Note: the PDK is modified. The flow below ran on IHP SG13G2 with a modified .lib file, in which the cells' delays, pin capacitances and power were randomly rescaled. The results are therefore not those of the original IHP SG13G2. The other PDK files (.lef, .gds, wire RC) are unchanged.

==> src/rtl/alu_arb_pkg.sv <==
// Shared types and ALU unit-select codes for the ALU arbiter.
package alu_arb_pkg;

  typedef enum logic [1:0] {
    IDLE = 2'b00,
    EXEC = 2'b01,
    RESP = 2'b10
  } state_e;

  localparam int UNIT_W = 3;
  localparam int DATA_W = 8;

  localparam logic [UNIT_W-1:0] UNIT_ADD   = 3'b000;
  localparam logic [UNIT_W-1:0] UNIT_AND   = 3'b001;
  localparam logic [UNIT_W-1:0] UNIT_SHIFT = 3'b010;
  localparam logic [UNIT_W-1:0] UNIT_MOV   = 3'b011;
  localparam logic [UNIT_W-1:0] UNIT_OR    = 3'b100;
  localparam logic [UNIT_W-1:0] UNIT_XOR   = 3'b101;
  localparam logic [UNIT_W-1:0] UNIT_MUL   = 3'b110;
  localparam logic [UNIT_W-1:0] UNIT_PASS  = 3'b111;

endpackage

==> src/rtl/alu_arbiter_rr_picker.sv <==
// Combinational rotating picker: first valid index at or after start_in, wrapping modulo NREQ.
// With ALU_ARB_PRIO_EN the parent ties start_in to 0, giving fixed lowest-index priority.
module rr_picker
  import alu_arb_pkg::*;
#(
  parameter int NREQ = 2,
  parameter int IDW  = $clog2(NREQ)
) (
  input  logic [NREQ-1:0] valid_in,
  input  logic [IDW-1:0]  start_in,
  output logic [NREQ-1:0] grant_oh_out,
  output logic [IDW-1:0]  grant_idx_out,
  output logic            any_valid_out
);

  logic [NREQ-1:0] rot_s;
  logic [IDW:0]    sum_s;

  // Rotate the valid vector so bit k is requester (start+k) mod NREQ, then pick the lowest k.
  always_comb begin
    rot_s         = NREQ'({valid_in, valid_in} >> start_in);
    grant_idx_out = '0;
    sum_s         = '0;
    for (int k = NREQ - 1; k >= 0; k--) begin
      sum_s         = {1'b0, start_in} + (IDW+1)'(k);
      sum_s         = (sum_s >= (IDW+1)'(NREQ)) ? (sum_s - (IDW+1)'(NREQ)) : sum_s;
      grant_idx_out = rot_s[k] ? sum_s[IDW-1:0] : grant_idx_out;
    end
    any_valid_out = |rot_s;
    grant_oh_out  = '0;
    for (int j = 0; j < NREQ; j++) begin
      grant_oh_out[j] = any_valid_out && (grant_idx_out == IDW'(j));
    end
  end

endmodule

==> src/rtl/alu_arbiter.sv <==
// Shares one combinational ALU between NREQ requesters: accept, execute for one cycle, respond.
// Build option ALU_ARB_PRIO_EN: fixed lowest-index priority instead of round-robin.
module alu_arbiter
  import alu_arb_pkg::*;
#(
  parameter  int NREQ = 2,
  localparam int IDW  = $clog2(NREQ)
) (
  input  logic                     clk_in,
  input  logic                     rst_in,
  input  logic [NREQ-1:0]          req_valid_in,
  output logic [NREQ-1:0]          req_ready_out,
  input  logic [UNIT_W*NREQ-1:0]   req_unit_sel_in,
  input  logic [NREQ-1:0]          req_op_sel_in,
  input  logic [DATA_W*NREQ-1:0]   req_acc_in,
  input  logic [DATA_W*NREQ-1:0]   req_src_in,
  output logic [NREQ-1:0]          rsp_valid_out,
  input  logic [NREQ-1:0]          rsp_ready_in,
  output logic [DATA_W-1:0]        rsp_data_out,
  output logic [UNIT_W-1:0]        alu_unit_sel_out,
  output logic                     alu_op_sel_out,
  output logic [DATA_W-1:0]        alu_acc_out,
  output logic [DATA_W-1:0]        alu_src_out,
  input  logic [DATA_W-1:0]        alu_res_in,
  output logic                     busy_out
);

  state_e            state_q,  state_d;
  logic [IDW-1:0]    grant_q,  grant_d;
  logic [DATA_W-1:0] result_q, result_d;
  logic [UNIT_W-1:0] unit_q,   unit_d;
  logic              op_q,     op_d;
  logic [DATA_W-1:0] acc_q,    acc_d;
  logic [DATA_W-1:0] src_q,    src_d;

  logic [IDW-1:0]    start_s;
  logic [NREQ-1:0]   pick_oh_s;
  logic [IDW-1:0]    pick_idx_s;
  logic              pick_any_s;
  logic [NREQ-1:0]   gnt_oh_s;
  logic              rsp_hs_s;
  logic [UNIT_W-1:0] sel_unit_s;
  logic              sel_op_s;
  logic [DATA_W-1:0] sel_acc_s;
  logic [DATA_W-1:0] sel_src_s;

`ifdef ALU_ARB_PRIO_EN
  assign start_s = '0;
`else
  logic [IDW-1:0] rr_q, rr_d;
  assign start_s = rr_q;
`endif

  rr_picker #(
    .NREQ (NREQ),
    .IDW  (IDW)
  ) u_picker (
    .valid_in      (req_valid_in),
    .start_in      (start_s),
    .grant_oh_out  (pick_oh_s),
    .grant_idx_out (pick_idx_s),
    .any_valid_out (pick_any_s)
  );

  // Winner operand mux and granted-requester decode for the response channel.
  always_comb begin
    sel_unit_s = '0;
    sel_op_s   = 1'b0;
    sel_acc_s  = '0;
    sel_src_s  = '0;
    gnt_oh_s   = '0;
    for (int j = 0; j < NREQ; j++) begin
      sel_unit_s  = sel_unit_s | ({UNIT_W{pick_oh_s[j]}} & req_unit_sel_in[j*UNIT_W +: UNIT_W]);
      sel_op_s    = sel_op_s | (pick_oh_s[j] & req_op_sel_in[j]);
      sel_acc_s   = sel_acc_s | ({DATA_W{pick_oh_s[j]}} & req_acc_in[j*DATA_W +: DATA_W]);
      sel_src_s   = sel_src_s | ({DATA_W{pick_oh_s[j]}} & req_src_in[j*DATA_W +: DATA_W]);
      gnt_oh_s[j] = (grant_q == IDW'(j));
    end
    rsp_hs_s = |(gnt_oh_s & rsp_ready_in);
  end

  // Next-state and register-load decisions.
  always_comb begin
    state_d  = state_q;
    grant_d  = grant_q;
    result_d = result_q;
    unit_d   = unit_q;
    op_d     = op_q;
    acc_d    = acc_q;
    src_d    = src_q;
`ifndef ALU_ARB_PRIO_EN
    rr_d     = rr_q;
`endif
    case (state_q)
      IDLE: begin
        if (pick_any_s) begin
          state_d = EXEC;
          grant_d = pick_idx_s;
          unit_d  = sel_unit_s;
          op_d    = sel_op_s;
          acc_d   = sel_acc_s;
          src_d   = sel_src_s;
        end else begin
          state_d = IDLE;
        end
      end
      EXEC: begin
        result_d = alu_res_in;
        state_d  = RESP;
      end
      RESP: begin
        if (rsp_hs_s) begin
          state_d = IDLE;
`ifndef ALU_ARB_PRIO_EN
          // Move past the winner so the other requesters get the next turn.
          rr_d    = (grant_q == IDW'(NREQ - 1)) ? '0 : (grant_q + IDW'(1));
`endif
        end else begin
          state_d = RESP;
        end
      end
      default: begin
        state_d = IDLE;
      end
    endcase
  end

  // State and operand registers with synchronous reset.
  always_ff @(posedge clk_in) begin
    if (rst_in) begin
      state_q  <= IDLE;
      grant_q  <= '0;
      result_q <= '0;
      unit_q   <= '0;
      op_q     <= 1'b0;
      acc_q    <= '0;
      src_q    <= '0;
`ifndef ALU_ARB_PRIO_EN
      rr_q     <= '0;
`endif
    end else begin
      state_q  <= state_d;
      grant_q  <= grant_d;
      result_q <= result_d;
      unit_q   <= unit_d;
      op_q     <= op_d;
      acc_q    <= acc_d;
      src_q    <= src_d;
`ifndef ALU_ARB_PRIO_EN
      rr_q     <= rr_d;
`endif
    end
  end

  // Outputs decoded from state; the ALU sees zeros except during EXEC.
  always_comb begin
    req_ready_out    = '0;
    rsp_valid_out    = '0;
    rsp_data_out     = '0;
    alu_unit_sel_out = UNIT_ADD;
    alu_op_sel_out   = 1'b0;
    alu_acc_out      = '0;
    alu_src_out      = '0;
    case (state_q)
      IDLE: begin
        req_ready_out = pick_oh_s;
      end
      EXEC: begin
        alu_unit_sel_out = unit_q;
        alu_op_sel_out   = op_q;
        alu_acc_out      = acc_q;
        alu_src_out      = src_q;
      end
      RESP: begin
        rsp_valid_out = gnt_oh_s;
        rsp_data_out  = result_q;
      end
      default: begin
        req_ready_out = '0;
      end
    endcase
    busy_out = (state_q != IDLE);
  end

endmodule
==> config.mk <==
export PLATFORM = ihp-sg13g2
export DESIGN_NAME = alu_arbiter
export DESIGN_NICKNAME = d
export VERILOG_FILES = /design/src/rtl/alu_arb_pkg.sv /design/src/rtl/alu_arbiter_rr_picker.sv /design/src/rtl/alu_arbiter.sv
export SDC_FILE = /design/constraint.sdc
export NUM_CORES = 1
export LEC_CHECK = 0
export ABC_CLOCK_PERIOD_IN_PS = 3800
export BUFFER_PORTS_ARGS = -buffer_cell sg13g2_buf_2
export CAP_MARGIN = 10
export CORE_MARGIN = 20
export CORE_UTILIZATION = 45
export CTS_CLUSTER_SIZE = 5
export DETAILED_ROUTE_END_ITERATION = 10
export LIB_FILES = /design/modified/sg13g2_stdcell_typ_1p20V_25C.lib
export PLACE_DENSITY = 0.78
export SYNTH_ARGS = -nofsm -noshare
export SYNTH_HDL_FRONTEND = slang
export SYNTH_SLANG_ARGS = --single-unit
==> constraint.sdc <==
create_clock -name clk_in -period 3.8 [get_ports clk_in]
set_clock_uncertainty 0.2 [all_clocks]
set_input_delay 0.19 -clock clk_in [delete_from_list [all_inputs] [get_ports clk_in]]
set_output_delay 0.19 -clock clk_in [all_outputs]
set_load 0.02 [all_outputs]
==> ihp-sg13g2_excerpts/config.mk <==
# Some lines of ihp-sg13g2/config.mk
# A value set with ?= is a default, which the design's own settings replace.
export DONT_USE_CELLS += \
sg13g2_lgcp_1 \
sg13g2_sighold \
sg13g2_slgcp_1 \
sg13g2_dfrbp_2
export IO_PLACER_V ?= Metal2
export IO_PLACER_H ?= Metal3
export MIN_ROUTING_LAYER    ?= Metal2
export MAX_ROUTING_LAYER    ?= Metal5
==> ihp-sg13g2_excerpts/tech.lef <==
# Some lines of ihp-sg13g2/lef/sg13g2_tech.lef
LAYER Metal1
  TYPE ROUTING ;
  DIRECTION HORIZONTAL ;
  PITCH 0.42 ;
  WIDTH 0.16 ;
END Metal1
LAYER Metal2
  TYPE ROUTING ;
  DIRECTION VERTICAL ;
  PITCH 0.48 ;
  WIDTH 0.20 ;
END Metal2
LAYER Metal3
  TYPE ROUTING ;
  DIRECTION HORIZONTAL ;
  PITCH 0.42 ;
  WIDTH 0.20 ;
END Metal3
LAYER Metal4
  TYPE ROUTING ;
  DIRECTION VERTICAL ;
  PITCH 0.48 ;
  WIDTH 0.20 ;
END Metal4
LAYER Metal5
  TYPE ROUTING ;
  DIRECTION HORIZONTAL ;
  PITCH 0.42 ;
  WIDTH 0.20 ;
END Metal5
# Some lines of ihp-sg13g2/lef/sg13g2_stdcell.lef
SITE CoreSite
  CLASS CORE ;
  SIZE 0.48 BY 3.78 ;
END CoreSite
==> ihp-sg13g2_excerpts/setRC.tcl <==
# Some lines of ihp-sg13g2/setRC.tcl
# kohm/um and pF/um, for estimates until the routed wires are extracted.
set_layer_rc -layer Metal2 -resistance 2.53519E-03 -capacitance 1.69121E-04
set_layer_rc -layer Metal3 -resistance 1.54329E-03 -capacitance 1.82832E-04
set_layer_rc -layer Metal4 -resistance 6.31424E-04 -capacitance 1.66454E-04
set_layer_rc -layer Metal5 -resistance 6.84051E-04 -capacitance 8.57431E-05
set_wire_rc -signal -resistance 2.07259E-03 -capacitance 1.73072E-04
set_wire_rc -clock -resistance 2.48603E-03 -capacitance 1.44812E-04
==> ihp-sg13g2_excerpts/modified/cells.lib <==
/* modified .lib: these are not the original PDK's values */
/* Excerpt of the modified library that the flow read. Cells: for some kinds of gate, the type with
   the most total area after synthesis (run 1). It also covers part of the worst setup path after
   synthesis (run 1). Some of that path's arcs have their delay table, with only the index points
   near the path's slews and loads. The other tables are samples, cut to their first index points.
   Everything else is left out. */
/* /design/modified/sg13g2_stdcell_typ_1p20V_25C.lib (modified) */
library (sg13g2_stdcell_typ_1p20V_25C) {
  delay_model : table_lookup;
  capacitive_load_unit (1,pf);
  leakage_power_unit : "1pW";
  time_unit : "1ns";
  voltage_unit : "1V";
  nom_voltage : 1.2;
  power_lut_template (POWER_7x7ds1) {
    variable_1 : input_transition_time;
    variable_2 : total_output_net_capacitance;
  }
  lu_table_template (TIMING_DELAY_7x7ds1) {
    variable_1 : input_net_transition;
    variable_2 : total_output_net_capacitance;
  }
  power_lut_template (passive_POWER_7x1ds1) {
    variable_1 : input_transition_time;
  }
  cell (sg13g2_a221oi_1) {
    area : 14.5152;
    cell_leakage_power : 153.12;
    pin (Y) {
      direction : "output";
      function : "!((A1*A2)+(B1*B2)+C1)";
      timing () {
        related_pin : "A1";
        timing_sense : negative_unate;
        timing_type : combinational;
        cell_rise (TIMING_DELAY_7x7ds1) {
          index_1 ("0.0186, 0.0966, 0.174");
          index_2 ("0.001, 0.0234, 0.039");
          values ( \
            "0.116401, 0.335012, 0.484964", \
            "0.147299, 0.368202, 0.518527", \
            "0.168744, 0.393221, 0.543865" \
          );
        }
      }
      internal_power () {
        related_pin : "C1";
        rise_power (POWER_7x7ds1) {
          index_1 ("0.0186, 0.0966");
          index_2 ("0.001, 0.0234, 0.039");
          values ( \
            "0.00364231, 0.00394769, 0.00394871", \
            "0.00350227, 0.00371412, 0.00374793" \
          );
        }
      }
    }
    pin (A1) {
      direction : "input";
      capacitance : 0.00287755;
      rise_capacitance : 0.00285301;
      fall_capacitance : 0.00290209;
    }
    pin (A2) {
      direction : "input";
      capacitance : 0.0029124;
      rise_capacitance : 0.00295924;
      fall_capacitance : 0.00286556;
    }
    pin (B1) {
      direction : "input";
      capacitance : 0.00283679;
      rise_capacitance : 0.00282872;
      fall_capacitance : 0.00284486;
    }
    pin (B2) {
      direction : "input";
      capacitance : 0.00292997;
      rise_capacitance : 0.00299269;
      fall_capacitance : 0.00286726;
    }
    pin (C1) {
      direction : "input";
      capacitance : 0.00277022;
      rise_capacitance : 0.00284537;
      fall_capacitance : 0.00269508;
    }
  }
  cell (sg13g2_and2_1) {
    area : 9.072;
    cell_leakage_power : 163.756;
    pin (X) {
      direction : "output";
      function : "(A*B)";
      timing () {
        related_pin : "A";
        timing_sense : positive_unate;
        timing_type : combinational;
        cell_rise (TIMING_DELAY_7x7ds1) {
          index_1 ("0.0186, 0.0966");
          index_2 ("0.001, 0.0234");
          values ( \
            "0.0583418, 0.118872", \
            "0.0866687, 0.148056" \
          );
        }
      }
      internal_power () {
        related_pin : "B";
        rise_power (POWER_7x7ds1) {
          index_1 ("0.0186, 0.0966");
          index_2 ("0.001, 0.0234, 0.039");
          values ( \
            "0.00707219, 0.00743644, 0.00743857", \
            "0.00684907, 0.00717514, 0.00726232" \
          );
        }
      }
    }
    pin (A) {
      direction : "input";
      capacitance : 0.00322905;
      rise_capacitance : 0.00323135;
      fall_capacitance : 0.00322674;
    }
    pin (B) {
      direction : "input";
      capacitance : 0.00322087;
      rise_capacitance : 0.00328866;
      fall_capacitance : 0.00315308;
    }
  }
  cell (sg13g2_buf_2) {
    area : 9.072;
    cell_leakage_power : 174.283;
    pin (X) {
      direction : "output";
      function : "A";
      timing () {
        related_pin : "A";
        timing_sense : positive_unate;
        timing_type : combinational;
        cell_rise (TIMING_DELAY_7x7ds1) {
          index_1 ("0.0966, 0.174, 0.3294");
          index_2 ("0.001, 0.0468, 0.078");
          values ( \
            "0.147743, 0.260262, 0.329335", \
            "0.186018, 0.300878, 0.370057", \
            "0.241411, 0.362953, 0.431005" \
          );
        }
      }
    }
    pin (A) {
      direction : "input";
      capacitance : 0.00259307;
      rise_capacitance : 0.00263637;
      fall_capacitance : 0.00254976;
    }
  }
  cell (sg13g2_dfrbpq_1) {
    area : 48.9888;
    cell_leakage_power : 556.462;
    pin (Q) {
      direction : "output";
      function : "IQ";
      timing () {
        related_pin : "CLK";
        timing_sense : non_unate;
        timing_type : rising_edge;
        cell_rise (TIMING_DELAY_7x7ds1) {
          index_1 ("0.0186, 0.0966");
          index_2 ("0.001, 0.0234");
          values ( \
            "0.151623, 0.214909", \
            "0.188067, 0.251911" \
          );
        }
      }
    }
    pin (CLK) {
      direction : "input";
      capacitance : 0.00312974;
      rise_capacitance : 0.00335537;
      fall_capacitance : 0.0028665;
      internal_power () {
        rise_power (passive_POWER_7x1ds1) {
          index_1 ("0.0186, 0.0966");
          values ( \
            "0.0100526, 0.00970106" \
          );
        }
      }
    }
    pin (D) {
      direction : "input";
      capacitance : 0.00160417;
      rise_capacitance : 0.00159277;
      fall_capacitance : 0.00161558;
    }
    pin (RESET_B) {
      direction : "input";
      capacitance : 0.00574793;
      rise_capacitance : 0.00575915;
      fall_capacitance : 0.00573857;
    }
    ff (IQ,IQN) {
      clear : "RESET_B'";
      clocked_on : "CLK";
      next_state : "D";
    }
  }
  cell (sg13g2_inv_1) {
    area : 5.4432;
    cell_leakage_power : 51.6626;
    pin (Y) {
      direction : "output";
      function : "!(A)";
      timing () {
        related_pin : "A";
        timing_sense : negative_unate;
        timing_type : combinational;
        cell_rise (TIMING_DELAY_7x7ds1) {
          index_1 ("0.0186, 0.0966");
          index_2 ("0.001, 0.0234");
          values ( \
            "0.01748, 0.0721624", \
            "0.0338584, 0.108272" \
          );
        }
      }
    }
    pin (A) {
      direction : "input";
      capacitance : 0.00381371;
      rise_capacitance : 0.00388254;
      fall_capacitance : 0.00374489;
    }
  }
  cell (sg13g2_nand3_1) {
    area : 9.072;
    cell_leakage_power : 109.853;
    pin (Y) {
      direction : "output";
      function : "!(A*B*C)";
      timing () {
        related_pin : "A";
        timing_sense : negative_unate;
        timing_type : combinational;
        cell_rise (TIMING_DELAY_7x7ds1) {
          index_1 ("0.0186, 0.0966, 0.174");
          index_2 ("0.001, 0.0234");
          values ( \
            "0.0345851, 0.120673", \
            "0.0665472, 0.178697", \
            "0.0824074, 0.224806" \
          );
        }
      }
    }
    pin (A) {
      direction : "input";
      capacitance : 0.00385889;
      rise_capacitance : 0.00390709;
      fall_capacitance : 0.00381069;
    }
    pin (B) {
      direction : "input";
      capacitance : 0.00403272;
      rise_capacitance : 0.00417398;
      fall_capacitance : 0.00389145;
    }
    pin (C) {
      direction : "input";
      capacitance : 0.00399209;
      rise_capacitance : 0.00415434;
      fall_capacitance : 0.00382984;
    }
  }
  cell (sg13g2_nor2_1) {
    area : 7.2576;
    cell_leakage_power : 69.6557;
    pin (Y) {
      direction : "output";
      function : "!(A+B)";
    }
    pin (A) {
      direction : "input";
      capacitance : 0.0040441;
      rise_capacitance : 0.0040062;
      fall_capacitance : 0.00408201;
    }
    pin (B) {
      direction : "input";
      capacitance : 0.00388235;
      rise_capacitance : 0.00398038;
      fall_capacitance : 0.0037843;
    }
  }
  cell (sg13g2_nor2b_1) {
    area : 9.072;
    pin (Y) {
      direction : "output";
      function : "!(A+!B_N)";
      timing () {
        related_pin : "B_N";
        timing_sense : positive_unate;
        timing_type : combinational;
        cell_rise (TIMING_DELAY_7x7ds1) {
          index_1 ("0.0966, 0.174");
          index_2 ("0.001, 0.0234");
          values ( \
            "0.166578, 0.374436", \
            "0.200643, 0.408787" \
          );
        }
      }
    }
    pin (A) {
      direction : "input";
      capacitance : 0.00388823;
      rise_capacitance : 0.00398652;
      fall_capacitance : 0.00378994;
    }
    pin (B_N) {
      direction : "input";
      capacitance : 0.00301369;
      rise_capacitance : 0.00305385;
      fall_capacitance : 0.00297353;
    }
  }
  cell (sg13g2_nor2b_2) {
    area : 12.7008;
    pin (Y) {
      direction : "output";
      function : "!(A+!B_N)";
      timing () {
        related_pin : "B_N";
        timing_sense : positive_unate;
        timing_type : combinational;
        cell_rise (TIMING_DELAY_7x7ds1) {
          index_1 ("0.0186, 0.0966, 0.174");
          index_2 ("0.001, 0.0468");
          values ( \
            "0.124121, 0.338092", \
            "0.184203, 0.398361", \
            "0.224091, 0.439502" \
          );
        }
      }
    }
    pin (A) {
      direction : "input";
      capacitance : 0.00754329;
      rise_capacitance : 0.00775121;
      fall_capacitance : 0.00733539;
    }
    pin (B_N) {
      direction : "input";
      capacitance : 0.00356503;
      rise_capacitance : 0.00362428;
      fall_capacitance : 0.00350577;
    }
  }
  cell (sg13g2_o21ai_1) {
    area : 9.072;
    cell_leakage_power : 153.234;
    pin (Y) {
      direction : "output";
      function : "!((A1+A2)*B1)";
      timing () {
        related_pin : "A1";
        timing_sense : negative_unate;
        timing_type : combinational;
        cell_rise (TIMING_DELAY_7x7ds1) {
          index_1 ("0.0186, 0.0966");
          index_2 ("0.001, 0.0234, 0.039");
          values ( \
            "0.0895676, 0.29966, 0.443519", \
            "0.127767, 0.343083, 0.48732" \
          );
        }
      }
    }
    pin (A1) {
      direction : "input";
      capacitance : 0.00354013;
      rise_capacitance : 0.00363739;
      fall_capacitance : 0.00344287;
    }
    pin (A2) {
      direction : "input";
      capacitance : 0.00350763;
      rise_capacitance : 0.00370392;
      fall_capacitance : 0.00331134;
    }
    pin (B1) {
      direction : "input";
      capacitance : 0.00337011;
      rise_capacitance : 0.0034646;
      fall_capacitance : 0.00327562;
    }
  }
  cell (sg13g2_tiehi) {
    area : 7.2576;
    cell_leakage_power : 62.7114;
    pin (L_HI) {
      direction : "output";
      function : "1";
    }
  }
}
(results with the modified .lib)
# --- After elaboration in Yosys (flattened, before gate mapping) ---
# Index checks and enable logic that the tools add are counted.
op_classes:
  add_sub_neg: 4
  order_cmp: 2
  eq_ne: 2
  shift: 1
  n_mux: 15
  bitwise: 15
  n_reduce_logical: 8
op_table:
  columns: ["operator", "count"]
  rows:
  - ["bitwise AND 8 bit", 4]
  - ["two-way mux 8 bit", 3]
  - ["OR 8 bit", 2]
  - ["two-way mux 1 bit", 7]
  - ["bitwise AND 3 bit", 2]
  - ["two-way mux 2 bit", 3]
  - ["case mux 2 bit (3 select lines)", 1]
  - ["AND reduction 2 bit", 2]
  - ["OR reduction 2 bit", 2]
  - [">> shifter 4 x 1 -> 2 bit", 1]
  - ["two-way mux 3 bit", 1]
  - ["OR 3 bit", 1]
  - ["adder 1 x 1 -> 2 bit (second input constant)", 1]
  - ["bitwise AND 1 bit", 2]
  - ["bitwise AND 2 bit", 1]
  - ["== test 2 x 1 -> 1 bit (second input constant)", 1]
  - ["== test 2 bit (second input constant)", 1]
  - ["greater-or-equal comparator 1 x 2 -> 1 bit (second input constant)", 1]
  - ["greater-or-equal comparator 2 bit (second input constant)", 1]
  - ["logical AND 1 bit", 2]
  - ["logical NOT 2 bit", 1]
  - ["NOT 1 bit", 2]
  - ["nonzero test 2 bit", 1]
  - ["subtractor 1 bit (second input constant)", 2]
  - ["2 further kinds", 2]
totals:
  reg_bits: 32
  inputBits: 54
  output_inout_bits: 33
  word_cells: 55

# --- Logic depth before layout (Yosys ltp) ---
# Gate-level depths: netlist (run 1).
logic_depth:
  ltp_word: 9
  depth_mapped: 5

# --- Cells and area by module ---
# From an unflattened synthesis (run 1), not the netlist that was laid out.
unflattened:
  cells_unflattened: 211
  hier_area_um2: 3205.3
by_module_without_submodules:
  columns: ["module", "instances", "cells_each", "area_each_um2", "seq_area_each_um2"]
  rows:
  - ["alu_arbiter", 1, 205, 3156.3, 1567.6]
  - ["rr_picker", 1, 6, 49.0, 0.0]

# --- Worst setup path after synthesis (run 1) ---
# No wires, ideal clock.
synth_timing:
  path_kind: "reg2out"
  start: "reg state_q[1]"
  end: "out rsp_valid_out[0]"
  arrival_time_ns: 1.036
  required_ns: 3.410
  path_slack_ns: 2.374
  stages_incl_launch_ff: 4
  n_path_buf: 1
  cell_sequence: "dfrbpq_1 -> nor2b_2 -> buf_2 -> nor2b_1"
synth_via:
  elab_chain_len: 2
synth_rtl:
  columns: ["item", "line_no", "rtl"]
  rows:
  - ["start, declared", "alu_arbiter.sv:28", "state_e state_q, state_d;"]
  - ["start signal, assigned", "alu_arbiter.sv:142", "state_q <= state_d;"]
  - ["== test 2 bit", "alu_arbiter.sv:164", "case (state_q)"]
  - ["two-way mux 2 bit", "alu_arbiter.sv:164", null]
  - ["end, declared", "alu_arbiter.sv:17", "output logic [NREQ-1:0] rsp_valid_out,"]
# No other way between the ends.

# --- Final worst setup path (run 1) ---
layout_timing:
  start: "reg rr_q"
  end: "reg src_q[7]"
layout_via:
  elab_chain_len: 9
layout_rtl:
  columns: ["item", "line_no", "rtl"]
  rows:
  - ["start, declared", "alu_arbiter.sv:50", "logic [IDW-1:0] rr_q, rr_d;"]
  - ["start signal, assigned", "alu_arbiter.sv:150", "rr_q <= rr_d;"]
  - ["adder 1 x 1 -> 2 bit", "alu_arbiter_rr_picker.sv:25", "sum_s = {1'b0, start_in} + (IDW+1)'(k);"]
  - ["greater-or-equal comparator 2 bit or subtractor 1 bit (tied branches)", "alu_arbiter_rr_picker.sv:26", "sum_s = (sum_s >= (IDW+1)'(NREQ)) ? (sum_s - (IDW+1)'(NREQ)) : sum_s;"]
  - ["two-way mux 1 bit", "alu_arbiter_rr_picker.sv:26", null]
  - ["two-way mux 1 bit (2 in a row)", "alu_arbiter_rr_picker.sv:27", "grant_idx_out = rot_s[k] ? sum_s[IDW-1:0] : grant_idx_out;"]
  - ["NOT 1 bit", "alu_arbiter_rr_picker.sv:32", "grant_oh_out[j] = any_valid_out && (grant_idx_out == IDW'(j));"]
  - ["logical AND 1 bit", "alu_arbiter_rr_picker.sv:32", null]
  - ["bitwise AND 8 bit", "alu_arbiter.sv:76", "sel_src_s = sel_src_s | ({DATA_W{pick_oh_s[j]}} & req_src_in[j*DATA_W +: DATA_W]);"]
  - ["OR 8 bit", "alu_arbiter.sv:76", null]
  - ["end signal, assigned", "alu_arbiter.sv:148", "src_q <= src_d;"]
  - ["end, declared", "alu_arbiter.sv:34", "logic [DATA_W-1:0] src_q, src_d;"]
# Parallel ways exist; a longest one is shown, timed or not.
# A chain may end at the register's enable or synchronous reset.

# --- Cells and area after synthesis (run 1), for the excerpt's cell types ---
synth_cell_usage:
  columns: ["cell", "count", "total_area_um2"]
  rows:
  - ["dfrbpq_1", 32, 1567.6]
  - ["a221oi_1", 40, 580.6]
  - ["and2_1", 29, 263.1]
  - ["nand3_1", 22, 199.6]
  - ["nor2_1", 21, 152.4]
  - ["inv_1", 24, 130.6]
  - ["buf_2", 12, 108.9]
  - ["nor2b_2", 2, 25.4]
  - ["nor2b_1", 2, 18.1]
  - ["o21ai_1", 1, 9.1]
  - ["tiehi", 1, 7.3]
  - ["types not in the excerpt (10)", 52, 502.6]
  - ["total", 238, 3565.3]

# --- Worst setup path after synthesis (run 1), arc by arc ---
# No wires, ideal clock.
synth_path_start:
  path_kind: "reg2out"
  launch_clk_at_ns: 0.0000
synth_arcs:
  columns: ["cell", "pins", "edges", "input_transition_ns", "load_cap_pF", "arc_delay_ns"]
  rows:
  - ["dfrbpq_1", "CLK to Q", "rise to rise", 0.0000, 0.0221, 0.2023]
  - ["nor2b_2", "B_N to Y", "rise to rise", 0.0951, 0.0128, 0.2383]
  - ["buf_2", "A to X", "rise to rise", 0.1245, 0.0326, 0.2399]
  - ["nor2b_1", "B_N to Y", "rise to rise", 0.1243, 0.0200, 0.3552]
synth_capture:
  arrival_time_ns: 1.0357
  required_ns: 3.4100
  path_slack_ns: 2.3743

(results with the modified .lib)
==> results of run 1 <==
Yosys cell counts, drive strengths merged:
| cell | instances |
|---|---|
| inv | 24 |
| nand2b | 4 |
| nand3 | 22 |
| and2 | 29 |
| nor4 | 1 |
| a221oi | 40 |
| tiehi | 1 |
| dfrbpq | 32 |
| nor2b | 4 |
| nor2 | 23 |
| and3 | 1 |
| nand2 | 18 |
| buf | 26 |
| o21ai | 1 |
| a21oi | 12 |
flip-flops by register name (all words and copies together), names as in the netlist:
register and flops:
state_q 2, src_q 8, result_q 8, rr_q 1, op_q 1, acc_q 8, unit_q 3, grant_q 1
path summary, 6_finish.rpt:
path	startpoint	to	slack (ns)
hold reg to reg	result_q[2]	result_q[2]	0.13
hold / removal	req_acc_in[0]	acc_q[0]	0.02
setup reg to reg	rr_q	src_q[7]	1.06
setup / recovery	rr_q	src_q[7]	1.06
metrics by stage:
step	area (um^2)	setup slack, ns	hold slack (ns)
finish	5390	1.06	0.0197
global route	5390	0.987	0.00896
CTS	5390	1.23	0.000594
detailed placement	4510	1.79	0.107
global placement	4510	1.83	0.0982
floorplan	3790	2.37	0.0872
report_power, final:
group          switching [mW]  internal [mW]
Clock                  0.0830         0.0679
Sequential            0.00923          0.449
Combinational          0.0941         0.0759
metal layers:
metal | up-vias | GRT usage, %
Metal4 | 0 | 0.458
Metal1 | 1186 | -
Metal3 | 114 | 12.7
Metal5 | - | 0
Metal2 | 1004 | 22.0
layout make-up:
type	count	area (um^2)
Clock buffer	9	131
Fill cell	347	1990
Inverter	24	131
Multi-Input combinational cell	155	1580
Sequential cell	32	1570
Tie cell	32	232
Timing Repair Buffer	162	1750
kinds of logic after synthesis:
kind of cell | count (synthesis)
AOI/OAI and AO/OA | 53
DFF | 32
buffers and inverters | 50
and+or+nand+nor | 102
other | 1
worst max-delay path, delay by kind of cell (launching register included):
kind	cells	cell delay, ns
AO/OA/AOI/OAI	1	0.21
AND/OR/NAND/NOR	2	0.36
buffers and inverters	3	1.62
flip-flops	1	0.25
timing repair:
action	in CTS	in global routing
endpoints found under the hold margin	31	0
hold buffers	46	0
resized for setup	0	0
==> flow_summary.json, run 1 <==
{
  "yosysUniqueCellTypes": 21,
  "cts_tree": "built",
  "stdcell_count": 414,
  "syn_inst": 238,
  "p_leak_nw": 173,
  "nWellTaps": 0,
  "slew_headroom_pct": 86.7,
  "irDropWorstVdd_v": 0.000960,
  "cts.htree.levels": 3,
  "tns_ns": 0,
  "num_vias": 2304,
  "cp.required_ns": 3.86,
  "worst_pin_slew_ns": 0.334,
  "ys_ff_latch": 32,
  "cts_setup_buffers": 0,
  "wl_metal3_um": 4120,
  "drc_errors": 0,
  "yosysTopAreaCellShare_pct": 44.0,
  "grt_max_degree": 9,
  "synth_area_leader_cell": "dfrbpq_1",
  "drv_slew": 0,
  "grt_pass1_wl_um": 15200,
  "antenna_found_initial": 0,
  "clk_latency_ns": 0.38,
  "arrival_ns": 2.80,
  "period_share_pct": 72.0,
  "layout_commonest_cell": "buf_2",
  "dp_hpwl_um": 7250,
  "dieArea_um2": 16600,
  "avgViaCountPerCell": 5.57,
  "clockBufferDepth": 2,
  "netlist_area_um2": 3570,
  "ys_top_cells_by_area": "dfrbpq_1, a221oi_1, and2_1",
  "synth_compound_area_share_pct": 19.6,
  "drv_fanout": 0,
  "drtAntennaViolNets": 0,
  "final_layout_size_suffix_gt1_share_pct": 24.4,
  "status": "complete, no violations",
  "die_h_um": 129,
  "setup_viol": 0,
  "synth_comb_area_leader": "simple AND/OR/NAND/NOR gates",
  "antenna_cells": 0,
  "cp_slowest_cell": "dlygate4sd3_1",
  "port_buffers": 86,
  "grt_pass1_vias": 2268,
  "synth-seq-area-share_pct": 44.0,
  "drt_iter0_drc": 153,
  "wl_um": 9960,
  "path_cells": "nand2b_2, buf_1, nand3_1, dlygate4sd3_1, a221oi_1, dlygate4sd3_1",
  "worst_hold_path_type": "in -> reg",
  "utilization_pct": 73.0,
  "rsz0062_at_grt": "no",
  "muxShareOfSynthArea_pct": 0,
  "numCtsBuffers": 9,
  "cts-root-buf": "buf_4",
  "clk_pin_slew_worst_paths_ns": 0.07,
  "cts.sinks": 32,
  "grt-ovfl-total": 0,
  "metal4_length_um": 606,
  "grt_usage_pct": 8.51,
  "metal2_length_um": 5230,
  "cp_common_cell": "dlygate4sd3_1",
  "max-cap-violations": 0,
  "boundaryPins": 87,
  "synth_xor_area_share_pct": 0,
  "drt_pass1_iterations": 4,
  "wl_per_cell_um": 24.1,
  "core-area_um2": 7380,
  "power_density_nw_per_um2": 145,
  "cp-start-kind": "flop",
  "nets": 470,
  "top_layer": "Metal4",
  "path_class": "reg -> reg",
  "synthSimpleGateAreaFrac_pct": 24.7,
  "r2r_cells": 6,
  "dp.cells": 359,
  "syn_to_final_growth_pct": 51.2,
  "layout_common_cells": "buf_2, dlygate4sd3_1, a221oi_1, dfrbpq_1, tiehi",
  "hold_depth": 4,
  "slowest_delay_ns": 0.70,
  "period_needed_ns": 2.74,
  "gp_congestion": 0.564,
  "ys_warn_count": 1,
  "endpoint_kind": "flop",
  "finalHoldViolations": 0,
  "syn_avg_cell_area_um2": 15.0,
  "die_w_um": 129,
  "p_total_mw": 0.779,
  "fmax_ghz": 0.365,
  "path_max_fanout": 6,
  "rows": 22,
  "start_util_pct": 48.3
}
No activity file was read; power rests on OpenSTA's default activity.
==> inputs of run 2 (changes only) <==
--- a/config.mk
+++ b/config.mk
@@ -5,7 +5,7 @@
 export SDC_FILE = /design/constraint.sdc
 export NUM_CORES = 1
 export LEC_CHECK = 0
-export ABC_CLOCK_PERIOD_IN_PS = 3800
+export ABC_CLOCK_PERIOD_IN_PS = 2520
 export BUFFER_PORTS_ARGS = -buffer_cell sg13g2_buf_2
 export CAP_MARGIN = 10
 export CORE_MARGIN = 20
==> constraint.sdc (replaced) <==
create_clock -name clk_in -period 2.52 [get_ports clk_in]
set_clock_uncertainty 0.2 [all_clocks]
set_input_delay 0.126 -clock clk_in [delete_from_list [all_inputs] [get_ports clk_in]]
set_output_delay 0.126 -clock clk_in [all_outputs]
set_load 0.02 [all_outputs]
(results with the modified .lib)
==> flow_summary.json, run 2 (synthesized netlist as in run 1, its figures left out) <==
{
  "dieArea_um2": 16600,
  "wl_per_cell_um": 23.2,
  "port_buffers": 86,
  "hp-start": "req_valid_in[0]",
  "p_leak_nw": 166,
  "cts_setup_buffers": 0,
  "rsz0062_at_grt": "no",
  "fin_area_um2": 5530,
  "die_w_um": 129,
  "wl_um": 9810,
  "period_needed_ns": 2.39,
  "die_h_um": 129,
  "num_vias": 2334,
  "core-area_um2": 7380,
  "path_cells": "nand2b_2, nand3_1, dlygate4sd3_1, a221oi_1, dlygate4sd3_1",
  "cts_tree": "built",
  "cts.sinks": 32,
  "rows": 22,
  "place_ws_ns": 0.654,
  "clk_latency_ns": 0.37,
  "setup_ws_ns": 0.134,
  "max-cap-violations": 0,
  "utilization_pct": 74.9,
  "rrSetupSlack_ns": 0.13,
  "syn_to_final_growth_pct": 55.1,
  "slew_headroom_pct": 86.8,
  "drc_errors": 0,
  "path_max_fanout": 7,
  "crit_start": "rr_q",
  "cp.required_ns": 2.58,
  "grt_pass1_wl_um": 14800,
  "grt_pass1_vias": 2432,
  "cts.htree.levels": 3,
  "p_total_mw": 1.19,
  "drv_fanout": 0,
  "endpoint_kind": "flop",
  "boundaryPins": 87,
  "drtAntennaViolNets": 0,
  "numCtsBuffers": 9,
  "reg2reg_from": "rr_q",
  "setup_viol": 0,
  "cp_common_cell": "dlygate4sd3_1",
  "status": "complete, no violations",
  "cp-start-kind": "flop",
  "placed_area_um2": 4520,
  "drt_iter0_drc": 142,
  "finalHoldViolations": 0,
  "nWellTaps": 0,
  "gp_congestion": 0.558,
  "clockBufferDepth": 2,
  "layout_common_cells": "buf_2, dlygate4sd3_1, a221oi_1, dfrbpq_1, tiehi",
  "clk_pin_slew_worst_paths_ns": 0.07,
  "r2r_cells": 5,
  "final_layout_size_suffix_gt1_share_pct": 23.9,
  "grt_max_degree": 9,
  "start_util_pct": 48.3,
  "fmax_ghz": 0.419,
  "drv_slew": 0,
  "antenna_found_initial": 0,
  "cts_resized": 0,
  "cts-root-buf": "buf_4",
  "tns_ns": 0,
  "hold_buffers": 54,
  "dp_hpwl_um": 7210,
  "top_regs": "acc_q x8, result_q x8, src_q x8",
  "power_density_nw_per_um2": 215,
  "grt-ovfl-total": 0,
  "hold_depth": 4,
  "worst_hold_path_type": "in -> reg",
  "drt_pass1_iterations": 4,
  "path_class": "reg -> reg",
  "arrival_ns": 2.45,
  "avgViaCountPerCell": 5.52,
  "r2r_end": "src_q[7]",
  "layout_commonest_cell": "buf_2",
  "cp_slowest_cell": "dlygate4sd3_1",
  "slowest_delay_ns": 0.67,
  "grt_usage_pct": 8.22,
  "min_to": "grant_q",
  "irDropWorstVdd_v": 0.00223,
  "nets": 479,
  "period_share_pct": 94.7,
  "worst_pin_slew_ns": 0.330,
  "antenna_cells": 0
}
[run 2: power by group]
group	internal (mW)	switching (mW)
sequential	0.677	0.0143
combinational	0.127	0.143
clock	0.102	0.125
total	0.906	0.283
[run 2: cell type report]
cell class | instances | area (um^2)
timing repair buffer | 171 | 1890
tie | 32 | 232
clock buffer | 9 | 131
fill | 336 | 1860
sequential | 32 | 1570
inverter | 24 | 131
multi-input combinational | 155 | 1580
[run 2: routing by layer]
metal | up-vias | GRT usage, % | routed length [um]
Metal1 | 1197 | - | -
Metal2 | 1025 | 20.7 | 5070
Metal3 | 112 | 13.0 | 4190
Metal4 | 0 | 0 | 550
Metal5 | - | 0 | 0
[run 2: metrics by stage]
stage,cells,hold slack [ns]
after floorplan,269,0.0467
after global placement,360,0.0995
after detailed placement,360,0.105
after CTS,423,0.0159
after global routing,423,0.0840
final,423,0.0855
[run 2: worst max path at each step]
stage | cells past startpoint | endpoint | slack, ns
after floorplan | 3 | rsp_valid_out[0] | 1.16
after global placement | 6 | unit_q[0] | 0.76
after detailed placement | 6 | acc_q[5] | 0.65
after CTS | 5 | src_q[7] | 0.21
after global routing | 5 | src_q[7] | 0.03
final | 5 | src_q[7] | 0.13
[run 2: worst max-delay path, delay by kind of cell, from the launching register on]
| family | cells | cell delay [ns] |
|---|---|---|
| buffers and inverters | 2 | 1.30 |
| and+or+nand+nor | 2 | 0.36 |
| DFF | 1 | 0.25 |
| AOI/OAI and AO/OA | 1 | 0.16 |
==> inputs of run 3 (changes only) <==
--- a/config.mk
+++ b/config.mk
@@ -5,15 +5,16 @@
 export SDC_FILE = /design/constraint.sdc
 export NUM_CORES = 1
 export LEC_CHECK = 0
-export ABC_CLOCK_PERIOD_IN_PS = 2520
+export ABC_CLOCK_PERIOD_IN_PS = 2480
 export BUFFER_PORTS_ARGS = -buffer_cell sg13g2_buf_2
 export CAP_MARGIN = 10
-export CORE_MARGIN = 20
+export CORE_MARGIN = 22
 export CORE_UTILIZATION = 45
 export CTS_CLUSTER_SIZE = 5
 export DETAILED_ROUTE_END_ITERATION = 10
 export LIB_FILES = /design/modified/sg13g2_stdcell_typ_1p20V_25C.lib
-export PLACE_DENSITY = 0.78
+export PLACE_DENSITY = 0.8
 export SYNTH_ARGS = -nofsm -noshare
 export SYNTH_HDL_FRONTEND = slang
+export SYNTH_HIERARCHICAL = 1
 export SYNTH_SLANG_ARGS = --single-unit
==> constraint.sdc (replaced) <==
create_clock -name clk_in -period 2.48 [get_ports clk_in]
set_clock_uncertainty 0.2 [all_clocks]
set_input_delay 0.124 -clock clk_in [delete_from_list [all_inputs] [get_ports clk_in]]
set_output_delay 0.124 -clock clk_in [all_outputs]
set_load 0.02 [all_outputs]
(results with the modified .lib)
==> flow_summary.json, run 3 <==
{
  "grt_pass1_wl_um": 14800,
  "r2r_cells": 4,
  "netlist_area_um2": 3210,
  "layout_common_cells": "buf_2, dlygate4sd3_1, o21ai_1",
  "layout_commonest_cell": "buf_2",
  "avgViaCountPerCell": 5.47,
  "synth-seq-area-share_pct": 48.9,
  "hold_ws_ns": 0.0397,
  "cts_setup_buffers": 0,
  "numCtsBuffers": 9,
  "hold_depth": 3,
  "cts-root-buf": "buf_4",
  "antenna_found_initial": 0,
  "worst_pin_slew_ns": 0.472,
  "num_vias": 2168,
  "reg2reg_from": "state_q[1]",
  "hp-start": "rst_in",
  "syn_inst": 211,
  "ys_ff_latch": 32,
  "port_buffers": 86,
  "setup_viol": 0,
  "switching_share_pct": 22.3,
  "metal4_length_um": 872,
  "power_density_nw_per_um2": 217,
  "drc_errors": 0,
  "drt_iter0_drc": 153,
  "endpoint_kind": "flop",
  "dp_hpwl_um": 6700,
  "cts.sinks": 32,
  "ys_top_cells_by_area": "dfrbpq_1, o21ai_1, and2_1",
  "status": "complete, no violations",
  "ys.flop_type": "dfrbpq_1",
  "crit_start": "req_valid_in[0]",
  "path_max_fanout": 8,
  "final_layout_size_suffix_gt1_share_pct": 25.0,
  "fmax_ghz": 0.437,
  "irDropWorstVdd_v": 0.00202,
  "rsz0062_at_grt": "no",
  "period_share_pct": 92.3,
  "core-area_um2": 6990,
  "path_class": "in -> reg",
  "synth_area_leader_cell": "dfrbpq_1",
  "nets": 452,
  "yosysUniqueCellTypes": 21,
  "seq_power_share_pct": 60.8,
  "drtAntennaViolNets": 0,
  "clockBufferDepth": 2,
  "ys_warn_count": 4,
  "grt-ovfl-total": 0,
  "p_comb_share_pct": 19.0,
  "arrival_ns": 2.33,
  "syn_to_final_growth_pct": 62.9,
  "synth_common_cells": "o21ai_1, and2_1, dfrbpq_1, nor2b_1, a22oi_1",
  "grt_max_degree": 9,
  "cp.required_ns": 2.52,
  "top_regs": "acc_q x8, result_q x8, src_q x8",
  "clk_latency_ns": 0.38,
  "clk_pin_slew_worst_paths_ns": 0.06,
  "p_int_mw": 0.881,
  "period_needed_ns": 2.29,
  "cp-start-kind": "input pin",
  "multi_input_area_um2": 1440,
  "finalHoldViolations": 0,
  "yosysTopAreaCellShare_pct": 48.9,
  "tns_ns": 0,
  "die_w_um": 128,
  "drv_slew": 0,
  "wl_um": 10000,
  "nWellTaps": 0,
  "rows": 22,
  "register_area_um2": 1570,
  "metal2_length_um": 5370,
  "syn_avg_cell_area_um2": 15.2,
  "worst_hold_path_type": "in -> reg",
  "drt_pass1_iterations": 4,
  "slew_headroom_pct": 81.2,
  "boundaryPins": 87,
  "yosysMostFrequentCell": "o21ai_1",
  "gp_congestion": 0.567,
  "antenna_cells": 0,
  "clock_power_share_pct": 20.3,
  "start_util_pct": 45.9,
  "max-cap-violations": 0,
  "p_leak_nw": 162,
  "cts.htree.levels": 3,
  "wl_metal3_um": 3760,
  "grt_usage_pct": 8.51,
  "fillCellCount": 315,
  "die_h_um": 128,
  "wl_per_cell_um": 25.3,
  "drv_fanout": 0,
  "switching_power_mw": 0.253,
  "dieArea_um2": 16500,
  "grt_pass1_vias": 2086,
  "cts_tree": "built"
}
[run 3: cell count changes after synthesis, sizes merged, moves of 3 or more]
cell,before,now
inv,24,4
nor2b,4,24
nor2,23,1
o21ai,1,41
a221oi,40,0
and2,29,32
buf,26,18
nand3,22,2
a22oi,0,20
[run 3: worst max-delay path, cell delays in order]
cell	delay (ns)
dlygate4sd3_1	0.58
buf_2	0.16
nand2b_1	0.06
and2_1	0.15
buf_1	0.32
a22oi_1	0.13
dlygate4sd3_1	0.67
o21ai_1	0.13
[run 3: layout make-up]
cell class | count | area share (%)
multi-input combinational | 156 | 27.6
sequential | 32 | 30.0
timing repair buffer | 163 | 35.0
inverter | 4 | 0.417
tie | 32 | 4.45
clock buffer | 9 | 2.50
[run 3: what timing repair did]
item / 4_1_cts / 5_1_grt
gates resized for setup: 0 / 3
endpoints found under the setup margin: 0 / 8
hold buffers: 53 / 0
endpoints found under the hold margin: 31 / 0
[run 3: cells by family after synthesis]
| group | after synthesis | share of synthesized area [%] |
|---|---|---|
| AO/OA/AOI/OAI | 73 | 21.8 |
| buffers and inverters | 22 | 6.06 |
| flip-flops | 32 | 48.9 |
| other | 1 | 0.226 |
| AND/OR/NAND/NOR | 83 | 23.0 |
[run 3: power by group through the flow]
stage	sequential, mW	clock [mW]	combinational, mW
final	0.690	0.230	0.215
after detailed placement	0.701	0	0.157
after global placement	0.700	0	0.154
after global routing	0.691	0.259	0.233
after CTS	0.689	0.237	0.206
after floorplan	0.696	0	0.102
[run 3: metal layers]
metal   track usage (%)  part of all wire [%]
Metal3             10.7                    38
Metal4            0.530                   8.7
Metal5                0                     0
Metal2             24.8                    54
[run 3: final timing paths]
path | to | slack, ns
max reg2reg | rr_q | 0.30
min reg2reg | result_q[5] | 0.13
max | op_q | 0.19
min | unit_q[0] | 0.04
[run 3: stage by stage]
| stage | power [mW] | area (um^2) | worst slack [ns] | instances | utilization [%] |
|---|---|---|---|---|---|
| after floorplan | 0.799 | 3430 | 1.08 | 242 | - |
| after global placement | 0.854 | 4210 | 0.758 | 334 | 60.3 |
| after detailed placement | 0.858 | 4210 | 0.731 | 334 | 60.3 |
| after CTS | 1.13 | 5210 | 0.0839 | 396 | 74.6 |
| after global routing | 1.18 | 5220 | 0.113 | 396 | 74.8 |
| final | 1.13 | 5220 | 0.192 | 396 | 74.8 |
